===== src/rtl/lbc_pkg.sv =====
// rtl/lbc_pkg.sv - shared state type, default geometry and width helper for line_buffer_ctrl
package lbc_pkg;

  localparam int LBC_IMG_W = 577;
  localparam int LBC_IMG_H = 480;
  localparam int LBC_WIN   = 7;

  typedef enum logic [2:0] {
    ST_IDLE  = 3'd0,
    ST_FILL  = 3'd1,
    ST_RUN   = 3'd2,
`ifdef LBC_FLUSH_EN
    ST_FLUSH = 3'd3,
`endif
    ST_DONE  = 3'd4
  } lbc_state_e;

  function automatic int lbc_cw(input int w, input int h);
    return $clog2((w > h) ? w : h);
  endfunction

endpackage


===== src/rtl/line_buffer_ctrl_if.sv =====
// rtl/line_buffer_ctrl_if.sv - pixel input and line-buffer/window output bundle
interface line_buffer_ctrl_if #(
  parameter int CW = 10
);
  logic          sof;
  logic          pix_valid;
  logic [7:0]    pix_in;
  logic          lb_en;
  logic [7:0]    lb_din;
  logic          win_valid;
  logic [CW-1:0] win_row;
  logic [CW-1:0] win_col;
  logic          frame_done;
  logic          busy;

  modport master (
    output sof, pix_valid, pix_in,
    input  lb_en, lb_din, win_valid, win_row, win_col, frame_done, busy
  );

  modport slave (
    input  sof, pix_valid, pix_in,
    output lb_en, lb_din, win_valid, win_row, win_col, frame_done, busy
  );
endinterface


===== src/rtl/lbc_xy_cnt.sv =====
// rtl/lbc_xy_cnt.sv - raster col/row counter; outputs are the coordinates of the pixel accepted this cycle
module lbc_xy_cnt #(
  parameter int IMG_W = 577,
  parameter int CW    = 10
) (
  input  logic          clk,
  input  logic          rst_n,
  input  logic          clr_i,
  input  logic          inc_i,
  output logic [CW-1:0] col_o,
  output logic [CW-1:0] row_o,
  output logic          wrap_o
);

  logic [CW-1:0] col_q, col_d;
  logic [CW-1:0] row_q, row_d;
  logic [CW-1:0] col_cur, row_cur;

  // A clear in the same cycle as an increment makes this cycle's pixel (0,0).
  always_comb begin
    col_cur = clr_i ? '0 : col_q;
    row_cur = clr_i ? '0 : row_q;
    wrap_o  = inc_i && (col_cur == CW'(IMG_W - 1));
    col_d   = col_cur;
    row_d   = row_cur;
    if (inc_i) begin
      if (wrap_o) begin
        col_d = '0;
        row_d = row_cur + CW'(1);
      end else begin
        col_d = col_cur + CW'(1);
      end
    end
  end

  always_ff @(posedge clk or negedge rst_n) begin
    if (!rst_n) begin
      col_q <= '0;
      row_q <= '0;
    end else begin
      col_q <= col_d;
      row_q <= row_d;
    end
  end

  assign col_o = col_cur;
  assign row_o = row_cur;

endmodule


===== src/rtl/line_buffer_ctrl.sv =====
// rtl/line_buffer_ctrl.sv - line-buffer chain controller with window tracking; LBC_FLUSH_EN adds a bottom-border flush
module line_buffer_ctrl
  import lbc_pkg::*;
#(
  parameter int IMG_W = LBC_IMG_W,
  parameter int IMG_H = LBC_IMG_H,
  parameter int WIN   = LBC_WIN
) (
  input  logic             clk,
  input  logic             rst_n,
  line_buffer_ctrl_if.slave bus
);

  localparam int CW = lbc_cw(IMG_W, IMG_H);

  lbc_state_e    state_q, state_d;
  logic          accept;
  logic          flushing;
  logic          sof_start;
  logic          wrap;
  logic [CW-1:0] col_cur, row_cur;
  logic          win_valid_q, win_valid_d;
  logic [CW-1:0] win_row_q, win_col_q;

`ifdef LBC_FLUSH_EN
  localparam int FLUSH_N = (WIN / 2) * IMG_W;
  localparam int FW      = (FLUSH_N > 1) ? $clog2(FLUSH_N + 1) : 1;
  localparam int FLUSH_LAST = (FLUSH_N > 0) ? FLUSH_N - 1 : 0;

  logic [FW-1:0] flush_cnt_q, flush_cnt_d;

  assign flushing    = (state_q == ST_FLUSH) && !bus.sof;
  assign flush_cnt_d = (state_q == ST_FLUSH) ? flush_cnt_q + FW'(1) : '0;

  always_ff @(posedge clk or negedge rst_n) begin
    if (!rst_n) flush_cnt_q <= '0;
    else        flush_cnt_q <= flush_cnt_d;
  end
`else
  assign flushing = 1'b0;
`endif

  // sof restarts the frame from any active state; DONE finishes out its single cycle.
  assign sof_start = bus.sof && (state_q != ST_DONE);
  assign accept    = flushing ||
                     (bus.pix_valid && (sof_start || state_q == ST_FILL || state_q == ST_RUN));

  lbc_xy_cnt #(
    .IMG_W (IMG_W),
    .CW    (CW)
  ) u_xy_cnt (
    .clk    (clk),
    .rst_n  (rst_n),
    .clr_i  (sof_start),
    .inc_i  (accept),
    .col_o  (col_cur),
    .row_o  (row_cur),
    .wrap_o (wrap)
  );

  always_comb begin
    state_d = state_q;
    case (state_q)
      ST_IDLE: if (bus.sof) state_d = ST_FILL;
      ST_FILL: begin
        if (bus.sof) state_d = ST_FILL;
        else if (accept && row_cur == CW'(WIN - 1) && col_cur == '0) state_d = ST_RUN;
      end
      ST_RUN: begin
        if (bus.sof) state_d = ST_FILL;
        else if (wrap && row_cur == CW'(IMG_H - 1)) begin
`ifdef LBC_FLUSH_EN
          state_d = (FLUSH_N > 0) ? ST_FLUSH : ST_DONE;
`else
          state_d = ST_DONE;
`endif
        end
      end
`ifdef LBC_FLUSH_EN
      ST_FLUSH: begin
        if (bus.sof) state_d = ST_FILL;
        else if (flush_cnt_q == FW'(FLUSH_LAST)) state_d = ST_DONE;
      end
`endif
      ST_DONE: state_d = ST_IDLE;
      default: state_d = ST_IDLE;
    endcase
  end

  assign win_valid_d = accept && (row_cur >= CW'(WIN - 1)) && (col_cur >= CW'(WIN - 1));

  always_ff @(posedge clk or negedge rst_n) begin
    if (!rst_n) begin
      state_q     <= ST_IDLE;
      win_valid_q <= 1'b0;
      win_row_q   <= '0;
      win_col_q   <= '0;
    end else begin
      state_q     <= state_d;
      win_valid_q <= win_valid_d;
      if (win_valid_d) begin
        win_row_q <= row_cur;
        win_col_q <= col_cur;
      end
    end
  end

  assign bus.lb_en      = accept;
  assign bus.lb_din     = flushing ? 8'h00 : bus.pix_in;
  assign bus.win_valid  = win_valid_q;
  assign bus.win_row    = win_row_q;
  assign bus.win_col    = win_col_q;
  assign bus.frame_done = (state_q == ST_DONE);
  assign bus.busy       = (state_q != ST_IDLE);

endmodule

===== src/flat_wrapper.sv =====
// flat-port wrapper written by rule: the top's interface ports become plain ports
module line_buffer_ctrl_flat import lbc_pkg::*;
#(
  parameter int IMG_W = LBC_IMG_W,
  parameter int IMG_H = LBC_IMG_H,
  parameter int WIN   = LBC_WIN
)
  (clk, rst_n, bus_sof, bus_pix_valid, bus_pix_in, bus_lb_en, bus_lb_din, bus_win_valid, bus_win_row, bus_win_col, bus_frame_done, bus_busy);
  line_buffer_ctrl_if bus_i ();
  input  logic clk;
  input  logic rst_n;
  input wire logic [$bits(bus_i.sof)-1:0] bus_sof;
  input wire logic [$bits(bus_i.pix_valid)-1:0] bus_pix_valid;
  input wire logic [$bits(bus_i.pix_in)-1:0] bus_pix_in;
  output wire logic [$bits(bus_i.lb_en)-1:0] bus_lb_en;
  output wire logic [$bits(bus_i.lb_din)-1:0] bus_lb_din;
  output wire logic [$bits(bus_i.win_valid)-1:0] bus_win_valid;
  output wire logic [$bits(bus_i.win_row)-1:0] bus_win_row;
  output wire logic [$bits(bus_i.win_col)-1:0] bus_win_col;
  output wire logic [$bits(bus_i.frame_done)-1:0] bus_frame_done;
  output wire logic [$bits(bus_i.busy)-1:0] bus_busy;
  assign bus_i.sof = bus_sof;
  assign bus_i.pix_valid = bus_pix_valid;
  assign bus_i.pix_in = bus_pix_in;
  assign bus_lb_en = bus_i.lb_en;
  assign bus_lb_din = bus_i.lb_din;
  assign bus_win_valid = bus_i.win_valid;
  assign bus_win_row = bus_i.win_row;
  assign bus_win_col = bus_i.win_col;
  assign bus_frame_done = bus_i.frame_done;
  assign bus_busy = bus_i.busy;
  line_buffer_ctrl #(.IMG_W(IMG_W), .IMG_H(IMG_H), .WIN(WIN)) u_core (.clk(clk), .rst_n(rst_n), .bus(bus_i));
endmodule

===== config.mk =====
export PLATFORM = ihp-sg13g2
export DESIGN_NAME = line_buffer_ctrl_flat
export DESIGN_NICKNAME = d
export VERILOG_FILES = /design/src/rtl/lbc_pkg.sv /design/src/rtl/line_buffer_ctrl_if.sv /design/src/rtl/lbc_xy_cnt.sv /design/src/rtl/line_buffer_ctrl.sv /design/src/flat_wrapper.sv
export SDC_FILE = /design/constraint.sdc
export NUM_CORES = 1
export LEC_CHECK = 0
export BUFFER_PORTS_ARGS = -buffer_cell sg13g2_buf_1
export CORE_UTILIZATION = 50
export CTS_CLUSTER_SIZE = 7
export DETAILED_ROUTE_END_ITERATION = 8
export GPL_TIMING_DRIVEN = 0
export PLACE_DENSITY = 0.73
export SYNTH_ARGS = -nofsm -noshare
export SYNTH_HDL_FRONTEND = slang
export SYNTH_HIERARCHICAL = 1
export SYNTH_SLANG_ARGS = --single-unit

===== constraint.sdc =====
create_clock -name clk -period 2.4 [get_ports clk]
set_input_delay 0.24 -clock clk [delete_from_list [all_inputs] [get_ports clk]]
set_output_delay 0.24 -clock clk [all_outputs]
set_load 0.01 [all_outputs]

==> flow_summary.json, run 1 <==
{
  "outcome": "complete, no violations",
  "via_per_inst": 6.08,
  "route.detailed.drc": 0,
  "routed_wl_microns": 8180,
  "p_comb_share_pct": 7.4,
  "yosys.area_share.xor_xnor_pct": 5.71,
  "wl_metal2_microns": 4130,
  "place_ws_ns": -0.707,
  "max_cap_violations": 0,
  "pin_count": 44,
  "synth.distinct_cells": 32,
  "rows": 24,
  "tap-cell-count": 0,
  "vdd.ir_drop.worst_v": 0.00237,
  "drive_above_1_share_pct": 9.85,
  "drt_iter0_drc": 148,
  "period_share_pct": 92.5,
  "hold_class": "flip-flop to flip-flop",
  "cts_tree": "built",
  "htree_levels": 3,
  "critPathMaxFanout": 8,
  "core_sq_um": 8400,
  "cp_common_cell": "buf_8",
  "die_h_microns": 128,
  "diodes": 0,
  "wl_metal4_microns": 283,
  "drv_fanout": 0,
  "numCtsBuffers": 9,
  "cp_cell_sequence": "buf_8 -> buf_4 -> nor3_1 -> nor2_2 -> buf_2 -> buf_8 -> buf_8 -> buf_8 -> buf_2 -> buf_4 -> nor2b_1 -> nor4_2 -> nand3_1 -> buf_4 -> buf_2 -> and3_1 -> buf_8 -> buf_16 -> buf_4 -> o21ai_1",
  "cts_root_buf": "buf_4",
  "setup_violations": 0,
  "final_area_sq_um": 4980,
  "pwr-share-seq_pct": 70.9,
  "place_area_sq_um": 4730,
  "synth_compound_area_share_pct": 4.95,
  "yosysSeqAreaShare_pct": 49.9,
  "min_period_ns": 2.22,
  "cts_hold_buffers": 0,
  "crit_required_ns": 2.50,
  "grt_max_degree": 9,
  "final_util_pct": 59.2,
  "cp_slowest_stage_delay_ns": 0.19,
  "drt-pass1-iter-count": 4,
  "final-seq-area_sq_um": 2160,
  "clock_skew_ns": 0.00585,
  "grt_pass1_vias": 2071,
  "rsz0062_at_grt": "false",
  "ys_seq_elements": 44,
  "powerDensity_nw_per_um2": 282,
  "synthFlopType": "dfrbpq_1",
  "path_class": "flip-flop to flip-flop",
  "antenna_found_initial": 0,
  "final_common_cell": "buf_1",
  "grt_pass1_wl_microns": 13000,
  "sw_frac_of_total_pct": 16.8,
  "worstPathArrival_ns": 2.32,
  "synth-simple-area-share_pct": 26.8,
  "cts.path.max_buffers": 2,
  "dieArea_sq_um": 16400,
  "p_total_mw": 1.40,
  "grt_overflow_total": 0,
  "worstSetupEndpointType": "flip-flop",
  "synth_comb_area_leader": "simple AND/OR/NAND/NOR gates",
  "worstMarginPinSlew_ns": 0.313,
  "fillers": 456,
  "wl_per_cell_microns": 25.2,
  "cts.clk_slew.worst_paths_ns": 0.05,
  "gp_congestion": 0.588,
  "maxSlewViolCount": 0,
  "yosys_warnings": 5,
  "ant_nets": 0,
  "synth.area.mux_share_pct": 4.20,
  "switchingPower_mw": 0.236,
  "fmax_ghz": 0.450,
  "maxSlewHeadroom_pct": 87.5,
  "vias": 1976,
  "portBuffers": 35,
  "track_usage_pct": 7.17,
  "clkPwrFrac_pct": 21.8,
  "postSynthCellCount": 254,
  "syn_nets": 266,
  "fin_ws_ns": 0.179,
  "multiInputGateArea_sq_um": 1810,
  "die_w_microns": 128,
  "clock_latency_ns": 0.23,
  "p_int_mw": 1.17,
  "start_kind": "flip-flop",
  "avgSynthCellArea_sq_um": 17.0,
  "cts.sinks": 44,
  "dr_wl_metal3_microns": 3750,
  "areaGrowthSynthToFinish_pct": 15.1,
  "final_hold_viol_count": 0,
  "final_nets": 335,
  "netlist_area_sq_um": 4320,
  "mostFrequentLayoutCells": "62 x buf_1, 44 x dfrbpq_1, 28 x inv_1, 18 x nand3_1",
  "hpwl_microns": 6340,
  "critPathSlowestCell": "dfrbpq_1",
  "leakagePower_nw": 240,
  "start_util_pct": 51.4
}
==> power by group through the flow <==
stage	Sequential [mW]	Clock, mW	Combinational [mW]
6_report	0.995	0.306	0.103
5_1_grt	0.995	0.341	0.115
4_1_cts	0.994	0.314	0.0995
3_5_place_dp	1.01	0	0.0962
3_3_place_gp	1.01	0	0.0852
2_1_floorplan	1.01	0	0.0512
==> synthesized netlist by cell type (3+ instances only) <==
| master | instances | area, sq um |
|---|---|---|
| a21oi_1 | 3 | 27.2 |
| and3_1 | 5 | 63.5 |
| and4_1 | 3 | 43.5 |
| buf_1 | 13 | 94.3 |
| dfrbpq_1 | 44 | 2160 |
| inv_1 | 24 | 131 |
| mux2_1 | 10 | 181 |
| nand2_1 | 11 | 79.8 |
| nand3_1 | 18 | 163 |
| nand3b_1 | 5 | 63.5 |
| nand4_1 | 12 | 131 |
| nor2_1 | 16 | 116 |
| nor2b_1 | 16 | 145 |
| nor3_1 | 8 | 72.6 |
| nor4_1 | 9 | 98.0 |
| o21ai_1 | 16 | 145 |
| or2_1 | 3 | 27.2 |
| xnor2_1 | 8 | 116 |
| xor2_1 | 9 | 131 |
==> final cells by class <==
class | count | area share, %
clock buffer | 9 | 2.63
multi-input combinational | 166 | 36.3
inverter | 24 | 2.63
sequential | 44 | 43.3
timing repair buffer | 58 | 9.63
clock inverter | 4 | 0.438
buffer | 20 | 5.07
==> kinds of logic after synthesis <==
logic type | Yosys count
AO/OA/AOI/OAI | 22
XOR/XNOR | 17
buffers and inverters | 44
flip-flops | 44
multiplexers | 10
AND/OR/NAND/NOR | 117
==> state kept, by name, summed over array words and instances, names as in the netlist <==
register / flops
u_core/bus.win_col: 10
u_core/bus.win_row: 10
u_core/u_xy_cnt/col_q: 10
u_core/u_xy_cnt/row_q: 10
u_core/state_q: 3
u_core/bus.win_valid: 1
==> worst max-delay path, delay by kind of cell (launching register included) <==
| kind | cells | cell delay, ns |
|---|---|---|
| buf+inv | 13 | 1.17 |
| simple gates | 6 | 0.62 |
| flops | 1 | 0.19 |
| compound gates | 1 | 0.10 |
==> through the flow <==
step / TNS [ns] / std cells / hold WS, ns
floorplan: 0 / 254 / 0.301
global placement: 0 / 289 / 0.288
detailed placement: -10.92 / 310 / 0.290
CTS: 0 / 325 / 0.300
global route: 0 / 325 / 0.314
finish: 0 / 325 / 0.299
==> what timing repair did <==
| item | 4_1_cts | 5_1_grt |
|---|---|---|
| setup buffers | 2 | 0 |
| pin swaps | 2 | 3 |
| endpoints found under the setup margin | 23 | 18 |
| gates resized for setup | 11 | 7 |
==> metal layers <==
layer,vias up,track usage [%],part of all wire [%]
Metal1,1041,-,-
Metal2,888,17.9,51
Metal3,45,11.4,46
Metal4,2,0.0876,3.5
Metal5,-,0,0.12
==> worst paths after layout <==
kind,cells past startpoint,from,to,slack (ns)
worst max-delay path,20,u_core/state_q[1]$_DFFE_PN0P_,u_core/bus.win_col[6]$_DFFE_PN0P_,0.18
worst min-delay path,2,u_core/bus.win_row[4]$_DFFE_PN0P_,u_core/bus.win_row[4]$_DFFE_PN0P_,0.30
worst min register to register,2,u_core/bus.win_row[4]$_DFFE_PN0P_,u_core/bus.win_row[4]$_DFFE_PN0P_,0.30
min in group asynchronous,2,rst_n,u_core/u_xy_cnt/row_q[0]$_DFF_PN0_,0.38
max in group asynchronous,4,rst_n,u_core/state_q[1]$_DFFE_PN0P_,1.57
worst max register to register,20,u_core/state_q[1]$_DFFE_PN0P_,u_core/bus.win_col[6]$_DFFE_PN0P_,0.18
No activity file was read; power rests on OpenSTA's default activity.
==> inputs of run 2 (changes only) <==
--- a/config.mk
+++ b/config.mk
@@ -6,11 +6,11 @@
 export NUM_CORES = 1
 export LEC_CHECK = 0
 export BUFFER_PORTS_ARGS = -buffer_cell sg13g2_buf_1
-export CORE_UTILIZATION = 50
+export CORE_UTILIZATION = 45
 export CTS_CLUSTER_SIZE = 7
 export DETAILED_ROUTE_END_ITERATION = 8
 export GPL_TIMING_DRIVEN = 0
-export PLACE_DENSITY = 0.73
+export PLACE_DENSITY = 0.67
 export SYNTH_ARGS = -nofsm -noshare
 export SYNTH_HDL_FRONTEND = slang
 export SYNTH_HIERARCHICAL = 1
==> run 2 against run 1 <==
Against the previous run:
- sequential share of layout area decreased by 0.56 points
- critical endpoint is now u_core/bus.win_col[9]$_DFFE_PN0P_
- power barely moved
- largest cell class unchanged
- die area up 8.0%
- largest power group unchanged
- sequential power hardly changed
- cell area increased by 1.3%
- setup slack better by 0.020 ns
- first-iteration DRC count grew 3.4%
- global-route usage down 0.19 points
==> flow_summary.json, run 2 (same netlist as run 1, synthesis figures left out) <==
{
  "vias": 2031,
  "cts.path.max_buffers": 2,
  "period_share_pct": 91.7,
  "clock_skew_ns": 0.00779,
  "setup_violations": 0,
  "leakagePower_nw": 283,
  "start_util_pct": 46.9,
  "final_hold_viol_count": 0,
  "diodes": 0,
  "dr_wl_metal3_microns": 3780,
  "clock_latency_ns": 0.24,
  "wl_per_cell_microns": 25.5,
  "cp_common_cell": "buf_8",
  "antenna_found_initial": 0,
  "core_sq_um": 9210,
  "mostFrequentLayoutCells": "68 x buf_1, 44 x dfrbpq_1, 28 x inv_1, 18 x nand3_1, 16 x o21ai_1",
  "hold_class": "input pin to flip-flop",
  "routed_wl_microns": 8450,
  "grt_overflow_total": 0,
  "cp_cell_sequence": "buf_8 -> buf_4 -> nor3_1 -> nor2_2 -> buf_8 -> buf_8 -> buf_2 -> buf_8 -> nor2b_1 -> nor3_2 -> nand3_1 -> buf_4 -> buf_1 -> and3_1 -> buf_8 -> buf_16 -> buf_4 -> o21ai_1",
  "drt-pass1-iter-count": 5,
  "min_period_ns": 2.20,
  "critPathSlowestCell": "dfrbpq_1",
  "fmax_ghz": 0.454,
  "die_h_microns": 133,
  "track_usage_pct": 6.97,
  "wl_metal4_microns": 223,
  "start_kind": "flip-flop",
  "route.detailed.drc": 0,
  "cts_hold_buffers": 0,
  "via_per_inst": 6.14,
  "path_class": "flip-flop to flip-flop",
  "powerDensity_nw_per_um2": 279,
  "tap-cell-count": 0,
  "drv_fanout": 0,
  "cpLargestDelayFamily": "buffers and inverters",
  "maxSlewHeadroom_pct": 86.2,
  "max_cap_violations": 0,
  "portBuffers": 35,
  "p_total_mw": 1.41,
  "dp_cells": 309,
  "areaGrowthSynthToFinish_pct": 16.6,
  "final_util_pct": 54.7,
  "dieArea_sq_um": 17700,
  "grt_max_degree": 9,
  "cts_root_buf": "buf_4",
  "drt_iter0_drc": 153,
  "rows": 25,
  "fillers": 523,
  "critPathMaxFanout": 8,
  "cts_tree": "built",
  "final_common_cell": "buf_1",
  "grt_pass1_vias": 2102,
  "crit_required_ns": 2.51,
  "cts.clk_slew.worst_paths_ns": 0.04,
  "worstSetupEndpointType": "flip-flop",
  "critPathBufInv": 11,
  "cts.sinks": 44,
  "cp_slowest_stage_delay_ns": 0.18,
  "drive_above_1_share_pct": 10.3,
  "worstMarginPinSlew_ns": 0.346,
  "htree_levels": 3,
  "numCtsBuffers": 9,
  "gp_congestion": 0.509,
  "final_nets": 341,
  "routed.top_layer": "Metal5",
  "hpwl_microns": 6300,
  "grt_pass1_wl_microns": 13400,
  "vdd.ir_drop.worst_v": 0.00153,
  "stdcell_count": 331,
  "wl_metal2_microns": 4420,
  "maxSlewViolCount": 0,
  "worstPathArrival_ns": 2.31,
  "ant_nets": 0,
  "outcome": "complete, no violations",
  "die_w_microns": 133,
  "pin_count": 44,
  "tns_ns": 0
}
==> run 2: cell types whose count changed in the layout (fill, tap and decap cells not counted), sizes merged <==
cell  change
buf       +6
==> run 2: power breakdown <==
part / internal, mW / switching (mW) / total [mW]
Sequential: 0.984 / 0.0111 / 0.995
Combinational: 0.0428 / 0.0608 / 0.104
Clock: 0.143 / 0.164 / 0.307
==> run 2: worst paths after layout <==
kind / startpoint / to / slack [ns] / cells past startpoint
max: u_core/state_q[1]$_DFFE_PN0P_ / u_core/bus.win_col[9]$_DFFE_PN0P_ / 0.20 / 18
min: bus_sof / u_core/state_q[2]$_DFFE_PN0P_ / 0.29 / 4
max reg2reg: u_core/state_q[1]$_DFFE_PN0P_ / u_core/bus.win_col[9]$_DFFE_PN0P_ / 0.20 / 18
min reg2reg: u_core/bus.win_row[7]$_DFFE_PN0P_ / u_core/bus.win_row[7]$_DFFE_PN0P_ / 0.30 / 2
max in group asynchronous: rst_n / u_core/bus.win_row[5]$_DFFE_PN0P_ / 1.64 / 3
min in group asynchronous: rst_n / u_core/u_xy_cnt/col_q[1]$_DFF_PN0_ / 0.37 / 2
==> run 2: cell type report <==
| class | count | area, sq um | area share (%) |
|---|---|---|---|
| flip-flops and latches | 44 | 2160 | 42.8 |
| multi-input cells | 166 | 1810 | 36.0 |
| repair buffers | 64 | 537 | 10.7 |
| plain buffers | 20 | 252 | 5.00 |
| clock buffers | 9 | 131 | 2.59 |
| inverters | 24 | 131 | 2.59 |
| clock inverters | 4 | 21.8 | 0.432 |
==> run 2: tightest hold or removal path: stages <==
cell     delay, ns
buf_1         0.09
nor3_1        0.08
nand2_1       0.05
a21oi_1       0.03
==> run 2: repair_timing <==
action | in CTS | in global routing
gates resized for setup | 12 | 10
endpoints found under the hold margin | 0 | 0
setup buffers | 8 | 3
endpoints found under the setup margin | 23 | 26
pin swaps | 4 | 6
==> run 2: metal layers <==
metal	up-vias	GRT usage, %
Metal3	41	11.3
Metal2	931	17.0
Metal4	3	0.240
Metal1	1056	-
Metal5	-	0
==> run 2: metrics by stage <==
| step | area [sq um] | hold WS (ns) | setup slack (ns) |
|---|---|---|---|
| after floorplan | 4320 | 0.301 | 0.516 |
| after global placement | 4580 | 0.288 | -0.0315 |
| after detailed placement | 4720 | 0.290 | -0.733 |
| after CTS | 4970 | 0.275 | 0.0166 |
| after global routing | 5040 | 0.298 | -0.00387 |
| final | 5040 | 0.287 | 0.199 |
==> inputs of run 3 (changes only) <==
--- a/config.mk
+++ b/config.mk
@@ -11,6 +11,7 @@
 export DETAILED_ROUTE_END_ITERATION = 8
 export GPL_TIMING_DRIVEN = 0
 export PLACE_DENSITY = 0.67
+export SLEW_MARGIN = 20
 export SYNTH_ARGS = -nofsm -noshare
 export SYNTH_HDL_FRONTEND = slang
 export SYNTH_HIERARCHICAL = 1
==> constraint.sdc (replaced) <==
create_clock -name clk -period 2.15 [get_ports clk]
set_input_delay 0.215 -clock clk [delete_from_list [all_inputs] [get_ports clk]]
set_output_delay 0.215 -clock clk [all_outputs]
set_load 0.01 [all_outputs]
==> run 3 against run 2 <==
Against the previous run:
- wire length is 1.3% higher
- critical path depth increased by 2
- count of clock-buffer cells in the layout unchanged
- first-iteration DRC count up 20%
- combinational power up 13%
- sequential power grew 12%
- hold slack worse by 0.026 ns
- via count up 3.6%
- clock power is 12% higher
- highest routed layer is now Metal4
==> flow_summary.json, run 3 (same netlist as run 1, synthesis figures left out) <==
{
  "wl_metal2_microns": 4330,
  "max_cap_violations": 0,
  "stdcell_count": 340,
  "areaGrowthSynthToFinish_pct": 19.6,
  "vdd.ir_drop.worst_v": 0.00175,
  "dp_cells": 309,
  "vias": 2105,
  "setup_violations": 0,
  "grt_max_degree": 9,
  "pin_count": 44,
  "cts.sinks": 44,
  "clock_latency_ns": 0.24,
  "drt-pass1-iter-count": 4,
  "start_util_pct": 46.9,
  "cts_tree": "built",
  "wl_per_cell_microns": 25.2,
  "maxSlewViolCount": 0,
  "min_period_ns": 2.00,
  "final_nets": 350,
  "worstMarginPinSlew_ns": 0.352,
  "path_class": "flip-flop to flip-flop",
  "die_w_microns": 133,
  "cts_hold_buffers": 0,
  "rows": 25,
  "tns_ns": 0,
  "crit_required_ns": 2.25,
  "dieArea_sq_um": 17700,
  "core_sq_um": 9210,
  "track_usage_pct": 6.98,
  "grt.metal4_usage_pct": 0.427,
  "mostFrequentLayoutCells": "73 x buf_1, 43 x dfrbpq_1, 28 x inv_1, 18 x nand3_1, 16 x o21ai_1",
  "portBuffers": 35,
  "cp_common_cell": "buf_8",
  "wl_metal4_microns": 368,
  "grt_pass1_vias": 2121,
  "route.detailed.drc": 0,
  "period_share_pct": 93.2,
  "grt_pass1_wl_microns": 13400,
  "cts_root_buf": "buf_4",
  "tap-cell-count": 0,
  "critPathBufInv": 13,
  "hpwl_microns": 6300,
  "gr-max-usage-layer": "Metal2",
  "leakagePower_nw": 279,
  "p_total_mw": 1.57,
  "fmax_ghz": 0.499,
  "final_hold_viol_count": 0,
  "globalRoutemetal2Util_pct": 16.8,
  "ant_nets": 0,
  "final_common_cell": "buf_1",
  "grt_overflow_total": 0,
  "diodes": 0,
  "clock_skew_ns": 0.00872,
  "gp_congestion": 0.509,
  "maxSlewHeadroom_pct": 85.9,
  "worstSetupEndpointType": "flip-flop",
  "cpLargestDelayFamily": "buffers and inverters",
  "antenna_found_initial": 0,
  "via_per_inst": 6.19,
  "numCtsBuffers": 9,
  "fin_ws_ns": 0.146,
  "die_h_microns": 133,
  "drt_iter0_drc": 184,
  "critPathSlowestCell": "dfrbpq_2",
  "routed_wl_microns": 8560,
  "htree_levels": 3,
  "cp_slowest_stage_delay_ns": 0.19,
  "cts.clk_slew.worst_paths_ns": 0.04,
  "drv_fanout": 0,
  "grtUsagemetal3_pct": 11.4,
  "start_kind": "flip-flop",
  "worstPathArrival_ns": 2.11,
  "powerDensity_nw_per_um2": 304,
  "cp_cell_sequence": "buf_8 -> buf_8 -> nor3_2 -> nor2_2 -> buf_8 -> buf_8 -> buf_8 -> buf_8 -> buf_8 -> nor2b_1 -> nor4_2 -> buf_1 -> nand3_1 -> buf_4 -> buf_4 -> and3_1 -> buf_8 -> buf_16 -> buf_4 -> o21ai_1",
  "outcome": "complete, no violations",
  "hold_class": "input pin to flip-flop",
  "cts.path.max_buffers": 2,
  "critPathMaxFanout": 8,
  "place_ws_ns": -0.983,
  "dr_wl_metal3_microns": 3860,
  "drive_above_1_share_pct": 12.1
}
## run 3: worst register-to-register path, delay by kind of cell (launching register included)
family / cells / stage delay [ns]
buffers and inverters: 13 / 1.08
flip-flops: 1 / 0.19
AND/OR/NAND/NOR: 6 / 0.52
AO/OA/AOI/OAI: 1 / 0.10
## run 3: worst paths after layout
check,from,end,slack [ns],depth (start not counted)
setup / recovery,u_core/state_q[1]$_DFFE_PN0P_,u_core/bus.win_col[9]$_DFFE_PN0P_,0.15,20
hold / removal,bus_sof,u_core/state_q[2]$_DFFE_PN0P_,0.26,4
setup reg to reg,u_core/state_q[1]$_DFFE_PN0P_,u_core/bus.win_col[9]$_DFFE_PN0P_,0.15,20
hold reg to reg,u_core/bus.win_row[7]$_DFFE_PN0P_,u_core/bus.win_row[7]$_DFFE_PN0P_,0.30,2
max in group asynchronous,rst_n,u_core/bus.win_row[5]$_DFFE_PN0P_,1.42,3
min in group asynchronous,rst_n,u_core/u_xy_cnt/col_q[1]$_DFF_PN0_,0.33,2
## run 3: cell type report
cell class                 count  area (sq um)
multi-input combinational    166          1820
timing repair buffer          74           646
buffer                        19           259
fill                         508          4040
sequential                    44          2160
clock inverter                 4          21.8
clock buffer                   9           131
inverter                      24           131
## run 3: per-stage QoR
step / cell area (sq um) / hold WS, ns / util [%]
6_report: 5170 / 0.260 / 56.1
5_1_grt: 5170 / 0.272 / 56.1
4_1_cts: 5040 / 0.248 / 54.8
3_5_place_dp: 4720 / 0.290 / 51.3
3_3_place_gp: 4580 / 0.288 / 49.7
2_1_floorplan: 4320 / 0.301 / -
## run 3: power by group
| group | switching, mW | internal (mW) |
|---|---|---|
| clock | 0.186 | 0.159 |
| combinational | 0.0678 | 0.0496 |
| sequential | 0.0120 | 1.10 |
## run 3: repair_timing
item / in CTS / in global routing
resized for setup: 21 / 10
pin swaps: 5 / 7
setup buffers: 11 / 11
setup endpoints to repair: 34 / 29
## run 3: layer usage
layer,part of all wire [%],vias up
Metal1,-,1072
Metal2,51,969
Metal3,45,64
Metal4,4.3,0
Metal5,0,-
